`src/rtl/coin_acceptor_if.sv`:
```
`default_nettype none
// ============================================================================
// Module : coin_acceptor_if
// Brief  : Sensor inputs and coin-code outputs of the coin acceptor front end.
// Rev    : 1.0  initial release
// ============================================================================
interface coin_acceptor_if;
  logic       sens5;
  logic       sens10;
  logic       accept_en;
  logic [1:0] coin;
  logic       reject;
  logic       jam;
  logic [2:0] state_present;

  // master: sensor / enable side; slave: the acceptor itself
  modport master (
    output sens5, sens10, accept_en,
    input  coin, reject, jam, state_present
  );

  modport slave (
    input  sens5, sens10, accept_en,
    output coin, reject, jam, state_present
  );
endinterface
`default_nettype wire

```
`src/rtl/coin_acceptor.sv`:
```
`default_nettype none
// ============================================================================
// Module : coin_acceptor
// Brief  : Synchronizes, debounces and locks out two coin chutes; emits a
//          one-cycle coin code, reject pulse, or jam level.
// Rev    : 1.0  initial release
// ============================================================================
module coin_acceptor #(
  parameter int DEB_CYCLES     = 4,
  parameter int LOCKOUT_CYCLES = 8,
  parameter int JAM_CYCLES     = 64
) (
  input  logic            clk,
  input  logic            rst,
  coin_acceptor_if.slave  bus
);

  localparam int c_MAX_DL  = (DEB_CYCLES > LOCKOUT_CYCLES) ? DEB_CYCLES : LOCKOUT_CYCLES;
  localparam int c_MAX_ALL = (c_MAX_DL > JAM_CYCLES) ? c_MAX_DL : JAM_CYCLES;
  localparam int c_CNT_W   = $clog2(c_MAX_ALL + 1);

  localparam logic [c_CNT_W-1:0] c_ONE       = c_CNT_W'(1);
  localparam logic [c_CNT_W-1:0] c_CNT_MAX   = '1;
  localparam logic [c_CNT_W-1:0] c_DEB_LAST  = c_CNT_W'(DEB_CYCLES - 1);
  localparam logic [c_CNT_W-1:0] c_LOCK_LAST = c_CNT_W'(LOCKOUT_CYCLES - 1);
  localparam logic [c_CNT_W-1:0] c_JAM_LAST  = c_CNT_W'(JAM_CYCLES - 1);

  typedef enum logic [2:0] {
    S_IDLE     = 3'd0,
    S_QUAL     = 3'd1,
    S_EMIT     = 3'd2,
    S_WAIT_REL = 3'd3,
    S_LOCK     = 3'd4,
    S_JAM      = 3'd5
  } state_e;

  state_e               state_q;
  logic [c_CNT_W-1:0]   cnt_q;
  logic [c_CNT_W-1:0]   cnt_inc_d;
  logic [1:0]           sync5_q;
  logic [1:0]           sync10_q;
  logic                 sel_q;      // 0 = 5-unit coin, 1 = 10-unit coin
  logic [1:0]           coin_q;
  logic                 reject_q;
  logic                 jam_q;
  logic                 s5;
  logic                 s10;
  logic                 sel_hi;
  logic                 other_hi;

  assign s5        = sync5_q[1];
  assign s10       = sync10_q[1];
  assign sel_hi    = sel_q ? s10 : s5;
  assign other_hi  = sel_q ? s5 : s10;
  assign cnt_inc_d = (cnt_q == c_CNT_MAX) ? cnt_q : cnt_q + c_ONE;

  always_ff @(posedge clk) begin
    if (!rst) begin
      sync5_q  <= 2'b00;
      sync10_q <= 2'b00;
      state_q  <= S_IDLE;
      cnt_q    <= '0;
      sel_q    <= 1'b0;
      coin_q   <= 2'b00;
      reject_q <= 1'b0;
      jam_q    <= 1'b0;
    end else begin
      sync5_q  <= {sync5_q[0], bus.sens5};
      sync10_q <= {sync10_q[0], bus.sens10};
      coin_q   <= 2'b00;
      reject_q <= 1'b0;

      case (state_q)
        S_IDLE: begin
          if (s5 && s10) begin
            state_q <= S_JAM;
            cnt_q   <= '0;
            jam_q   <= 1'b1;
          end else if (s5) begin
            state_q <= S_QUAL;
            sel_q   <= 1'b0;
            cnt_q   <= c_ONE;
          end else if (s10) begin
            state_q <= S_QUAL;
            sel_q   <= 1'b1;
            cnt_q   <= c_ONE;
          end
        end
        S_QUAL: begin
          if (other_hi) begin
            state_q <= S_JAM;
            cnt_q   <= '0;
            jam_q   <= 1'b1;
          end else if (!sel_hi) begin
            state_q <= S_IDLE;
            cnt_q   <= '0;
          end else if (cnt_q == c_DEB_LAST) begin
            // outputs are registered, so the EMIT-cycle pulse is loaded here
            state_q <= S_EMIT;
            if (bus.accept_en) coin_q <= sel_q ? 2'b10 : 2'b01;
            else               reject_q <= 1'b1;
          end else begin
            cnt_q <= cnt_inc_d;
          end
        end
        S_EMIT: begin
          state_q <= S_WAIT_REL;
          cnt_q   <= '0;
        end
        S_WAIT_REL: begin
          if (!s5 && !s10) begin
            state_q <= S_LOCK;
            cnt_q   <= '0;
          end else if (cnt_q == c_JAM_LAST) begin
            state_q <= S_JAM;
            cnt_q   <= '0;
            jam_q   <= 1'b1;
          end else begin
            cnt_q <= cnt_inc_d;
          end
        end
        S_LOCK: begin
          if (cnt_q == c_LOCK_LAST) begin
            state_q <= S_IDLE;
            cnt_q   <= '0;
          end else begin
            cnt_q <= cnt_inc_d;
          end
        end
        S_JAM: begin
          if (s5 || s10) begin
            cnt_q <= '0;
          end else if (cnt_q == c_DEB_LAST) begin
            state_q <= S_IDLE;
            cnt_q   <= '0;
            jam_q   <= 1'b0;
          end else begin
            cnt_q <= cnt_inc_d;
          end
        end
        default: begin
          state_q <= S_IDLE;
          cnt_q   <= '0;
          jam_q   <= 1'b0;
        end
      endcase
    end
  end

  assign bus.coin          = coin_q;
  assign bus.reject        = reject_q;
  assign bus.jam           = jam_q;
  assign bus.state_present = state_q;

endmodule
`default_nettype wire

```
`src/flat_wrapper.sv`:
```
// flat-port wrapper written by rule: the top's interface ports become plain ports
module coin_acceptor_flat 
#(
  parameter int DEB_CYCLES     = 4,
  parameter int LOCKOUT_CYCLES = 8,
  parameter int JAM_CYCLES     = 64
)
  (clk, rst, bus_sens5, bus_sens10, bus_accept_en, bus_coin, bus_reject, bus_jam, bus_state_present);
  coin_acceptor_if bus_i ();
  input  logic clk;
  input  logic rst;
  input wire logic [$bits(bus_i.sens5)-1:0] bus_sens5;
  input wire logic [$bits(bus_i.sens10)-1:0] bus_sens10;
  input wire logic [$bits(bus_i.accept_en)-1:0] bus_accept_en;
  output wire logic [$bits(bus_i.coin)-1:0] bus_coin;
  output wire logic [$bits(bus_i.reject)-1:0] bus_reject;
  output wire logic [$bits(bus_i.jam)-1:0] bus_jam;
  output wire logic [$bits(bus_i.state_present)-1:0] bus_state_present;
  assign bus_i.sens5 = bus_sens5;
  assign bus_i.sens10 = bus_sens10;
  assign bus_i.accept_en = bus_accept_en;
  assign bus_coin = bus_i.coin;
  assign bus_reject = bus_i.reject;
  assign bus_jam = bus_i.jam;
  assign bus_state_present = bus_i.state_present;
  coin_acceptor #(.DEB_CYCLES(DEB_CYCLES), .LOCKOUT_CYCLES(LOCKOUT_CYCLES), .JAM_CYCLES(JAM_CYCLES)) u_core (.clk(clk), .rst(rst), .bus(bus_i));
endmodule
```
`config.mk`:
```
export PLATFORM = asap7
export DESIGN_NAME = coin_acceptor_flat
export DESIGN_NICKNAME = d
export VERILOG_FILES = /design/src/rtl/coin_acceptor_if.sv /design/src/rtl/coin_acceptor.sv /design/src/flat_wrapper.sv
export SDC_FILE = /design/constraint.sdc
export NUM_CORES = 1
export LEC_CHECK = 0
export BUFFER_PORTS_ARGS = -buffer_cell BUFx2_ASAP7_75t_R
export CAP_MARGIN = 20
export CORE_MARGIN = 1.5
export CORE_UTILIZATION = 59
export CORNER = WC
export CTS_BUF_LIST = BUFx16f_ASAP7_75t_R
export CTS_CLUSTER_DIAMETER = 20
export DETAILED_ROUTE_END_ITERATION = 10
export GPL_TIMING_DRIVEN = 0
export PLACE_DENSITY = 0.82
export SYNTH_ARGS = -nofsm -noshare
export SYNTH_HDL_FRONTEND = slang
export SYNTH_SLANG_ARGS = --single-unit
```
`constraint.sdc`:
```
# times in ps, capacitances in fF
create_clock -name clk -period 540 [get_ports clk]
set_input_delay 27 -clock clk [delete_from_list [all_inputs] [get_ports clk]]
set_output_delay 27 -clock clk [all_outputs]
set_load 2 [all_outputs]
```
==> key figures, run 1 <==
Pwr
  • Gate power share: 0.164
  • Leak: 304 nW
  • Pwr/cell area: roughly 4500 nW/um2
  • Sequential share of power: 0.379
  • Worst vdd ir: around 0.0045 V
  • Internal power: 72.5 uW
  • P_sw: between 20 and 25 uW
  • Sw Share: 0.224
  • Clock Power Share: 0.457
  • Pwr Total: 93.8 uW

Place
  • Placed Cells incl. Taps: 194
  • PortBufs: 11
  • Hpwl dp: between 200 and 250 um
  • Final GP Congestion: around 0.5
  • Placement Setup Slack: 62.7 ps
  • Dpl cell area: 19.8 um2

Clocking
  • H-tree Lvls: 1
  • Post-CTS Resized: 0
  • Sink Count: 19
  • Clock latency on the worst-skew pair: 50 ps
  • TritonCTS buffer count: 3
  • Number of setup buffers added after CTS: 0
  • Root buf cell: BUFx16f
  • Clock-pin slew on the worst setup and hold paths: around 15 ps
  • Hold_buf cts: 0
  • CTS tree: built
  • CTS Buffer Depth: 2

Layout
  • Multi-input logic area: 10.4 um2
  • Final core occ: 0.744
  • Final non-filler cell area: 20.8 um2
  • Nets@finish: 166
  • Area growth, synth to finish: 16.4%
  • Share of cells above drive strength 1: 0.406
  • Register area: 5.54 um2
  • Inserted Diodes: 0
  • Fillers: 147
  • Final Non-Filler Cells: between 150 and 200

Run status
  • Status: finished, final reports clean

Setup path
  • Crit path max-delay cell type: DFFHQNx1
  • Slowest Stage Delay on Critical Path: 106 ps
  • Setup crit end kind: register
  • Buf/Inv on CP: 2
  • CP top delay family: simple AND/OR/NAND/NOR gates
  • WP data required: 586 ps
  • Startpoint Class: register
  • Critical-path cell list: AND4x2 > AND3x2 > OA211x2 > BUFx6f > OR2x6 > OR4x1 > OA211x2 > BUFx6f
  • Worst-path maximum fanout: 7
  • Crit Path Category: register to register
  • Crit path DAT: 526 ps

Synthesis
  • Post-synth ARST share: 0
  • Cell Area, Synth: around 18 um2
  • Post-synth net total: 150
  • Post-synth top area cell: DFFHQNx1
  • Yosys warning count: 1
  • Main flop type after synthesis: DFFHQNx1
  • Synth cell types: 35
  • Synth Instances: roughly 150
  • Synth top area cells: DFFHQNx1 (31%), OA21x2 (6.3%), AND2x2 (4.9%), INVx1 (4.2%), AND3x1 (3.9%)
  • Synth Register Bits: 19
  • Syn_area_per_cell: approximately 0.12 um2
  • Share of the synthesized area in the top cell type: 0.310
  • Register area share after synthesis: 0.310

Timing
  • Final Hold Fails: 0
  • Worst setup margin: 60.1 ps
  • Slew @ Worst Pin: 89.1 ps
  • Slew margin rel.: 0.722
  • TNS Setup: 0 ps
  • Setup violators final: 0
  • Fmax achieved: 2.08 GHz
  • Min Tclk post-route: 480 ps
  • WHS: 8.04 ps
  • RSZ-0062 raised after global routing: no
  • Fin crit share: 0.889
  • Max-slew violations: 0
  • Worst Skew: 2.46 ps

Floorplanning
  • Die W: 8.51 um
  • Die height: 8.51 um
  • Num ports: 12
  • Core area: between 20 and 30 um2
  • DIE AREA: between 70 and 80 um2
  • Row Count: 19
  • Starting density of the core: 0.639

Global route
  • Global-route wire length before repair: 482 um
  • Gr usage total: 0.0515
  • Vias in the first global route: 1156
  • Largest net degree at the start of global routing: 12
  • Total gr overflow: 0

Min path
  • HP Class: input port to register

Drt
  • Drt first pass iters: 2
  • DR vias/cell: 6.54
  • DRT Wirelength: roughly 300 um
  • Iter 0 DRT Violations: 32
  • Detail Route Antenna Nets: 0
  • Wire length per cell: 1.48 um
  • Residual DRC count: 0
  • Vias: around 1300

Run
  • Max cap viols: 0
==> kinds of logic (layout without fill, tap and decap cells) <==
logic type,Yosys count,in the layout,synth area share
and+or+nand+nor,61,61,0.341
xor gates and xnor gates,1,1,0.00896
buffers and inverters,28,43,0.110
AOI/OAI and AO/OA,36,36,0.231
DFF,19,19,0.310
==> layout make-up <==
type,instances,area share
Clock buffer,3,0.0462
Clock inverter,1,0.00280
Tap cell,38,0.0532
Multi-Input combinational cell,98,0.499
Buffer,10,0.0553
Inverter,18,0.0392
Timing Repair Buffer,11,0.0385
Sequential cell,19,0.266
==> sequential cells by signal, summed over array words and instances (netlist names) <==
register	flops
u_core.bus.coin	2
u_core.sel_q	1
u_core.bus.reject	1
u_core.bus.jam	1
u_core.sync5_q	2
u_core.sync10_q	2
u_core.bus.state_present	3
u_core.cnt_q	7
==> cell usage after synthesis, drive strengths merged (4+ instances only) <==
master  count
DFFHQN     19
INV        18
AND2       12
OA21       11
BUF        10
AND3        9
NOR2        8
AND4        7
NAND2       7
OR4         7
AO21        6
OR3         6
AOI21       4
OA211       4
OAI21       4
==> cells in the final DEF, fill, tap and decap left out <==
master | Yosys | layout
DFFHQNx1 | 19 | 19
INVx1 | 17 | 17
BUFx2 | 3 | 14
OA21x2 | 11 | 11
AND2x2 | 10 | 10
NOR2x1 | 8 | 8
AND3x1 | 8 | 8
OR3x1 | 6 | 6
NAND2x1 | 6 | 6
AO21x1 | 6 | 6
OR4x1 | 5 | 5
BUFx6f | 4 | 4
AND4x1 | 4 | 4
OA211x2 | 4 | 4
OAI21x1 | 4 | 4
AOI21x1 | 4 | 4
BUFx4f | 3 | 3
AND4x2 | 3 | 3
BUFx16f | 0 | 3
NOR3x1 | 2 | 2
AOI211x1 | 2 | 2
OR4x2 | 2 | 2
INVx3 | 1 | 1
AND2x4 | 1 | 1
OR2x2 | 1 | 1
AND2x6 | 1 | 1
AO32x1 | 1 | 1
NAND2x2 | 1 | 1
AND3x2 | 1 | 1
OR2x6 | 1 | 1
AND5x1 | 1 | 1
XOR2x2 | 1 | 1
AOI22x1 | 1 | 1
OAI22x1 | 1 | 1
OA22x2 | 1 | 1
OA222x2 | 1 | 1
INVx2 | 0 | 1
==> worst paths after layout <==
path | depth (start not counted) | end | start | slack, ps
max | 8 | u_core.cnt_q[2]$_SDFFE_PN0P_ | u_core.cnt_q[6]$_SDFFE_PN0P_ | 60
min | 2 | u_core.sync5_q[0]$_SDFF_PN0_ | bus_sens5 | 8
max reg2reg | 8 | u_core.cnt_q[2]$_SDFFE_PN0P_ | u_core.cnt_q[6]$_SDFFE_PN0P_ | 60
min reg2reg | 2 | u_core.sync10_q[1]$_SDFF_PN0_ | u_core.sync10_q[0]$_SDFF_PN0_ | 91
==> power groups by stage <==
stage	logic (mW)	registers, mW	clock network [mW]
after floorplan	0.0133	0.0362	0
after global placement	0.0152	0.0363	0
after detailed placement	0.0153	0.0363	0
after CTS	0.0154	0.0356	0.0432
after global routing	0.0160	0.0356	0.0442
final	0.0154	0.0355	0.0429
==> metal layers <==
metal | track usage | wire length (um) | vias to the layer above
M3 | 0.109 | 146 | 56
M6 | 0 | 0 | 0
M4 | 0.0299 | 31 | 6
M1 | - | - | 534
M2 | 0.105 | 110 | 699
M5 | 0.00537 | 5 | 0
M7 | 0 | 0 | -
==> worst register-to-register path, stage delays in order (launching register included) <==
cell	delay, ps
DFFHQNx1	106
AND4x2	54
AND3x2	36
OA211x2	60
BUFx6f	32
OR2x6	43
OR4x1	63
OA211x2	55
BUFx6f	28
Note: power is estimated with default switching activity, not from simulation.
==> inputs of run 2 (changes only) <==
- GPL_TIMING_DRIVEN: 0 -> default
- SKIP_LAST_GASP: default -> 1
==> run 2 against run 1 <==
Compared with the run above:
- global-route usage rose by 0.26 points
- power fell by 0.73%
- maximum frequency rose by 3.1%
- sequential share of layout area rose by 1.6 points
- die area did not move
- worst setup slack improved by 14 ps
==> key figures, run 2 (synthesized netlist as in run 1, its figures left out) <==
Run status
  • Status: finished, final reports clean

Global route
  • GRT busiest layer: M3
  • Total gr overflow: 0 (unchanged)
  • Global-route wire length before repair: 505 um (+4.8%)
  • Vias in the first global route: 1187 (+2.7%)
  • Gr usage total: 0.0541 (+0.00263)
  • Largest net degree at the start of global routing: 17 (+5)
  • GR Layer Usage M2: 0.111 (+0.00609)
  • M3 usage: 0.112 (+0.00356)
  • M4 global-route usage: 0.0264 (-0.00352)

Timing
  • TNS Setup: 0 ps (unchanged)
  • Slew margin rel.: 0.527 (-0.195)
  • Min Tclk post-route: 466 ps (-14.3 ps)
  • Setup violators final: 0 (unchanged)
  • Worst Skew: 2.39 ps (-0.0637 ps)
  • Slew @ Worst Pin: 151 ps (+62.3 ps)
  • RSZ-0062 raised after global routing: no
  • Max-slew violations: 0 (unchanged)
  • Fin crit share: 0.862 (-0.0265)
  • Fmax achieved: 2.15 GHz (+3.1%)
  • WHS: 7.52 ps (-0.517 ps)
  • Final Hold Fails: 0 (unchanged)

Setup path
  • Worst R2R Path Depth: 6 (-2)
  • Worst r2r dst: u_core.cnt_q[2]$_SDFFE_PN0P_
  • Flop-to-flop setup slack: 74 ps (+14 ps)
  • Startpoint Class: register
  • WP data required: 583 ps (-4 ps)
  • Crit path DAT: 508 ps (-18 ps)
  • Setup crit end kind: register
  • Reg2Reg Launch Point: u_core.bus.state_present[2]$_SDFFE_PN0P_
  • Crit Path Category: register to register
  • Worst-path maximum fanout: 8 (+1)

Run
  • Max cap viols: 0 (unchanged)

Layout
  • Commonest cells after routing, fill and taps aside: DFFHQNx1 (19), INVx1 (17), OA21x2 (11), BUFx2 (11), AND2x2 (10)
  • Area growth, synth to finish: 9.94%
  • Inserted Diodes: 0 (unchanged)
  • Share of cells above drive strength 1: 0.367 (-0.0396)
  • Nets@finish: 156 (-6.0%)
  • Largest register by flop count: u_core.cnt_q
  • Max FFs per register: 7 (unchanged)
  • Commonest non-fill, non-tap cell in the layout: DFFHQNx1

Floorplanning
  • Num ports: 12 (unchanged)
  • Row Count: 19 (unchanged)
  • Starting density of the core: 0.639 (unchanged)
  • Die height: 8.51 um (unchanged)
  • Die W: 8.51 um (unchanged)
  • Core area: 28.0 um2 (unchanged)
  • DIE AREA: 72.4 um2 (unchanged)

Clocking
  • Sink Count: 19 (unchanged)
  • Number of setup buffers added after CTS: 0 (unchanged)
  • CTS Buffer Depth: 2 (unchanged)
  • Root buf cell: BUFx16f
  • Clock-pin slew on the worst setup and hold paths: 15 ps (about the same)
  • H-tree Lvls: 1 (unchanged)
  • Hold_buf cts: 0 (unchanged)
  • Post-CTS Resized: 0 (unchanged)
  • TritonCTS buffer count: 3 (unchanged)
  • Clock latency on the worst-skew pair: 50 ps (about the same)
  • CTS tree: built

Drt
  • Iter 0 DRT Violations: 36 (+13%)
  • DRT Wirelength: 289 um (-1.4%)
  • Vias: 1255 (-3.1%)
  • Residual DRC count: 0 (unchanged)
  • Wire length per cell: 1.54 um (+3.9%)
  • DR vias/cell: 6.68 (+2.1%)
  • Drt first pass iters: 2 (unchanged)
  • DR WL M3: 142 um (-2.7%)
  • M2 WL: 107 um (-2.7%)
  • Detail Route Antenna Nets: 0 (unchanged)
  • M4 WL: 33 um (+6.5%)

Place
  • Final GP Congestion: 0.518 (+2.4%)
  • PortBufs: 11 (unchanged)
  • Hpwl dp: 224 um (-0.22%)

Min path
  • HP Class: input port to register
  • Hold Path Sink: u_core.sync10_q[0]$_SDFF_PN0_
  • Min-delay src: bus_sens10
  • Hold depth: 2 (unchanged)

Pwr
  • Pwr Total: 93.1 uW (-0.73%)
  • Pwr/cell area: 4730 nW/um2 (+5.1%)
  • Worst vdd ir: 0.00279 V (-37%)
  • Leak: 270 nW (-11%)
## run 2: cell count changes in the layout (fill, tap and decap cells not counted), sizes merged
cell	previous run	this run
BUF	24	14
## run 2: routing by layer
| metal | part of all wire | vias to the layer above |
|---|---|---|
| M1 | - | 514 |
| M2 | 0.37 | 653 |
| M3 | 0.49 | 78 |
| M4 | 0.11 | 10 |
| M5 | 0.021 | 0 |
| M6 | 0 | 0 |
| M7 | 0 | - |
## run 2: worst max-delay path, cell delays in order, from the launching register on
cell	delay, ps
DFFHQNx1	127
NAND2x2	45
NOR2x1	33
OA211x2	87
OR2x6	50
OR4x1	63
OA211x2	52
## run 2: final cells by class
cell class	count	area (um2)
inverters	18	0.816
fillers	148	8.31
clock buffers	3	0.962
multi-input cells	98	10.4
flip-flops and latches	19	5.54
well taps	38	1.11
repair buffers	11	0.802
clock inverters	1	0.0583
## run 2: power breakdown
part / switching (mW) / internal, mW
logic: 0.00612 / 0.00649
registers: 0.00224 / 0.0346
clock network: 0.0130 / 0.0304
total: 0.0213 / 0.0715
## run 2: worst max path at each step
stage	start	to	slack (ps)	cells after the start
after floorplan	u_core.cnt_q[6]$_SDFFE_PN0P_	u_core.cnt_q[2]$_SDFFE_PN0P_	80	8
after global placement	u_core.bus.state_present[2]$_SDFFE_PN0P_	u_core.cnt_q[2]$_SDFFE_PN0P_	87	6
after detailed placement	u_core.bus.state_present[2]$_SDFFE_PN0P_	u_core.cnt_q[2]$_SDFFE_PN0P_	78	6
after CTS	u_core.bus.state_present[2]$_SDFFE_PN0P_	u_core.cnt_q[2]$_SDFFE_PN0P_	77	6
after global routing	u_core.bus.state_present[2]$_SDFFE_PN0P_	u_core.cnt_q[2]$_SDFFE_PN0P_	62	6
final	u_core.bus.state_present[2]$_SDFFE_PN0P_	u_core.cnt_q[2]$_SDFFE_PN0P_	74	6
## run 2: metrics by stage
stage	instances	utilization	instance area [um2]	setup slack, ps
2_1_floorplan	145	-	17.9	80.3
3_3_place_gp	184	0.666	18.6	87.4
3_5_place_dp	184	0.666	18.6	77.8
4_1_cts	188	0.703	19.7	76.9
5_1_grt	188	0.703	19.7	62.4
6_report	188	0.703	19.7	74.4
==> inputs of run 3 (changes only) <==
- PLACE_DENSITY: 0.82 -> 0.85
==> run 3 against run 2 <==
Compared with the run above:
- clock power fell by 2%
- clock skew rose by 0.82 ps
- sequential share of layout area barely moved
- non-clock buffer count did not move
- sequential power barely moved
- worst hold slack got worse by 1.2 ps
- sequential cell count did not move
- count of clock-buffer cells in the layout did not move
==> key figures, run 3 (synthesized netlist as in run 1, its figures left out) <==
Setup path
  • Worst R2R Path Depth: 6 (unchanged)
  • Crit path DAT: 513 ps (+5 ps)
  • Worst-path maximum fanout: 8 (unchanged)
  • WP data required: 582 ps (about the same)
  • Crit Path Category: register to register
  • Setup crit end kind: register
  • Startpoint Class: register

Timing
  • Worst Skew: 3.21 ps (+0.819 ps)
  • Fmax achieved: 2.12 GHz (-1.1%)
  • Max-slew violations: 0 (unchanged)
  • Fin crit share: 0.872 (+0.00946)
  • Min Tclk post-route: 471 ps (+5.11 ps)
  • RSZ-0062 raised after global routing: no
  • Slew margin rel.: 0.530 (+0.00294)
  • TNS Setup: 0 ps (unchanged)
  • Setup violators final: 0 (unchanged)
  • Final Hold Fails: 0 (unchanged)
  • Slew @ Worst Pin: 150 ps (-0.942 ps)

Clocking
  • TritonCTS buffer count: 3 (unchanged)
  • CTS Buffer Depth: 2 (unchanged)
  • CTS tree: built
  • H-tree Lvls: 1 (unchanged)
  • Post-CTS Resized: 0 (unchanged)
  • Hold_buf cts: 0 (unchanged)
  • Root buf cell: BUFx16f
  • Number of setup buffers added after CTS: 0 (unchanged)
  • Clock-pin slew on the worst setup and hold paths: 16 ps (about the same)
  • Sink Count: 19 (unchanged)
  • Clock latency on the worst-skew pair: 51 ps (about the same)

Drt
  • Residual DRC count: 0 (unchanged)
  • M2 WL: 114 um (+6.5%)
  • DR WL M3: 146 um (+2.8%)
  • M4 WL: 31 um (-6.1%)
  • DR vias/cell: 6.77 (+1.4%)
  • Iter 0 DRT Violations: 33 (-8.3%)
  • Detail Route Antenna Nets: 0 (unchanged)
  • DRT Wirelength: 300 um (+3.8%)
  • Vias: 1273 (+1.4%)
  • Wire length per cell: 1.60 um (+3.8%)
  • Drt first pass iters: 3 (+1)

Layout
  • Inserted Diodes: 0 (unchanged)
  • Nets@finish: 156 (unchanged)
  • Multi-input logic area: 10.4 um2 (unchanged)
  • Largest register by flop count: u_core.cnt_q
  • Fillers: 143 (-3.4%)
  • Area growth, synth to finish: 9.86% (about the same)
  • Register area: 5.54 um2 (unchanged)
  • Final core occ: 0.702 (about the same)
  • Commonest cells after routing, fill and taps aside: DFFHQNx1 (19), INVx1 (18), OA21x2 (11), BUFx2 (11), AND2x2 (10)
  • Commonest non-fill, non-tap cell in the layout: DFFHQNx1
  • Share of cells above drive strength 1: 0.360 (-0.00667)
  • Max FFs per register: 7 (unchanged)
  • Final non-filler cell area: 19.7 um2 (about the same)

Min path
  • Hold depth: 2 (unchanged)
  • HP Class: input port to register

Floorplanning
  • DIE AREA: 72.4 um2 (unchanged)
  • Row Count: 19 (unchanged)
  • Core area: 28.0 um2 (unchanged)
  • Die W: 8.51 um (unchanged)
  • Num ports: 12 (unchanged)
  • Die height: 8.51 um (unchanged)
  • Starting density of the core: 0.639 (unchanged)

Pwr
  • Worst vdd ir: 0.00289 V (+3.5%)
  • Pwr/cell area: 4710 nW/um2 (-0.58%)
  • Pwr Total: 92.5 uW (-0.66%)
  • Leak: 270 nW (-0.13%)

Run status
  • Status: finished, final reports clean

Global route
  • Gr usage total: 0.0565 (+0.00235)
  • Global-route wire length before repair: 524 um (+3.8%)
  • Largest net degree at the start of global routing: 17 (unchanged)
  • Total gr overflow: 0 (unchanged)
  • Vias in the first global route: 1162 (-2.1%)

Place
  • Hpwl dp: 221 um (-1.6%)
  • PortBufs: 11 (unchanged)
  • Final GP Congestion: 0.515 (-0.69%)
  • Dpl cell area: 18.6 um2 (unchanged)

Run
  • Max cap viols: 0 (unchanged)
==> run 3: cell count changes in the layout (fill, tap and decap cells not counted) <==
cell	previous run	this run
INVx1	17	18
INVx2	1	0
==> run 3: final timing paths <==
| check | slack [ps] | to | start |
|---|---|---|---|
| hold reg to reg | 91 | u_core.sync10_q[1]$_SDFF_PN0_ | u_core.sync10_q[0]$_SDFF_PN0_ |
| setup / recovery | 69 | u_core.cnt_q[2]$_SDFFE_PN0P_ | u_core.bus.state_present[2]$_SDFFE_PN0P_ |
| setup reg to reg | 69 | u_core.cnt_q[2]$_SDFFE_PN0P_ | u_core.bus.state_present[2]$_SDFFE_PN0P_ |
| hold / removal | 6 | u_core.sync10_q[0]$_SDFF_PN0_ | bus_sens10 |
==> run 3: report_power, final <==
group          switching [mW]  internal, mW
sequential            0.00229        0.0346
clock                  0.0124        0.0303
combinational         0.00613       0.00649
==> run 3: cell type report <==
type / count / share of cell area
clock buffers: 3 / 0.0490
inverters: 18 / 0.0415
repair buffers: 11 / 0.0408
multi-input cells: 98 / 0.528
clock inverters: 1 / 0.00223
flip-flops and latches: 19 / 0.282
well taps: 38 / 0.0564
==> run 3: through the flow <==
stage / hold slack, ps / setup slack (ps) / std cells
floorplan: 30.9 / 80.3 / 145
CTS: 7.81 / 71.2 / 188
global route: 6.30 / 57.3 / 188
detailed placement: 62.7 / 76.9 / 184
finish: 6.28 / 69.3 / 188
global placement: 62.5 / 87.2 / 184
==> run 3: critical path: stages (launching register included) <==
cell	delay, ps
DFFHQNx1	125
NAND2x2	45
NOR2x1	33
OA211x2	86
OR2x6	51
OR4x1	65
OA211x2	54
==> run 3: routing by layer <==
layer | track usage | share of wire
M2 | 0.126 | 0.38
M3 | 0.110 | 0.49
M4 | 0.0258 | 0.10
M5 | 0.0137 | 0.023
M6 | 0 | 0
M7 | 0 | 0
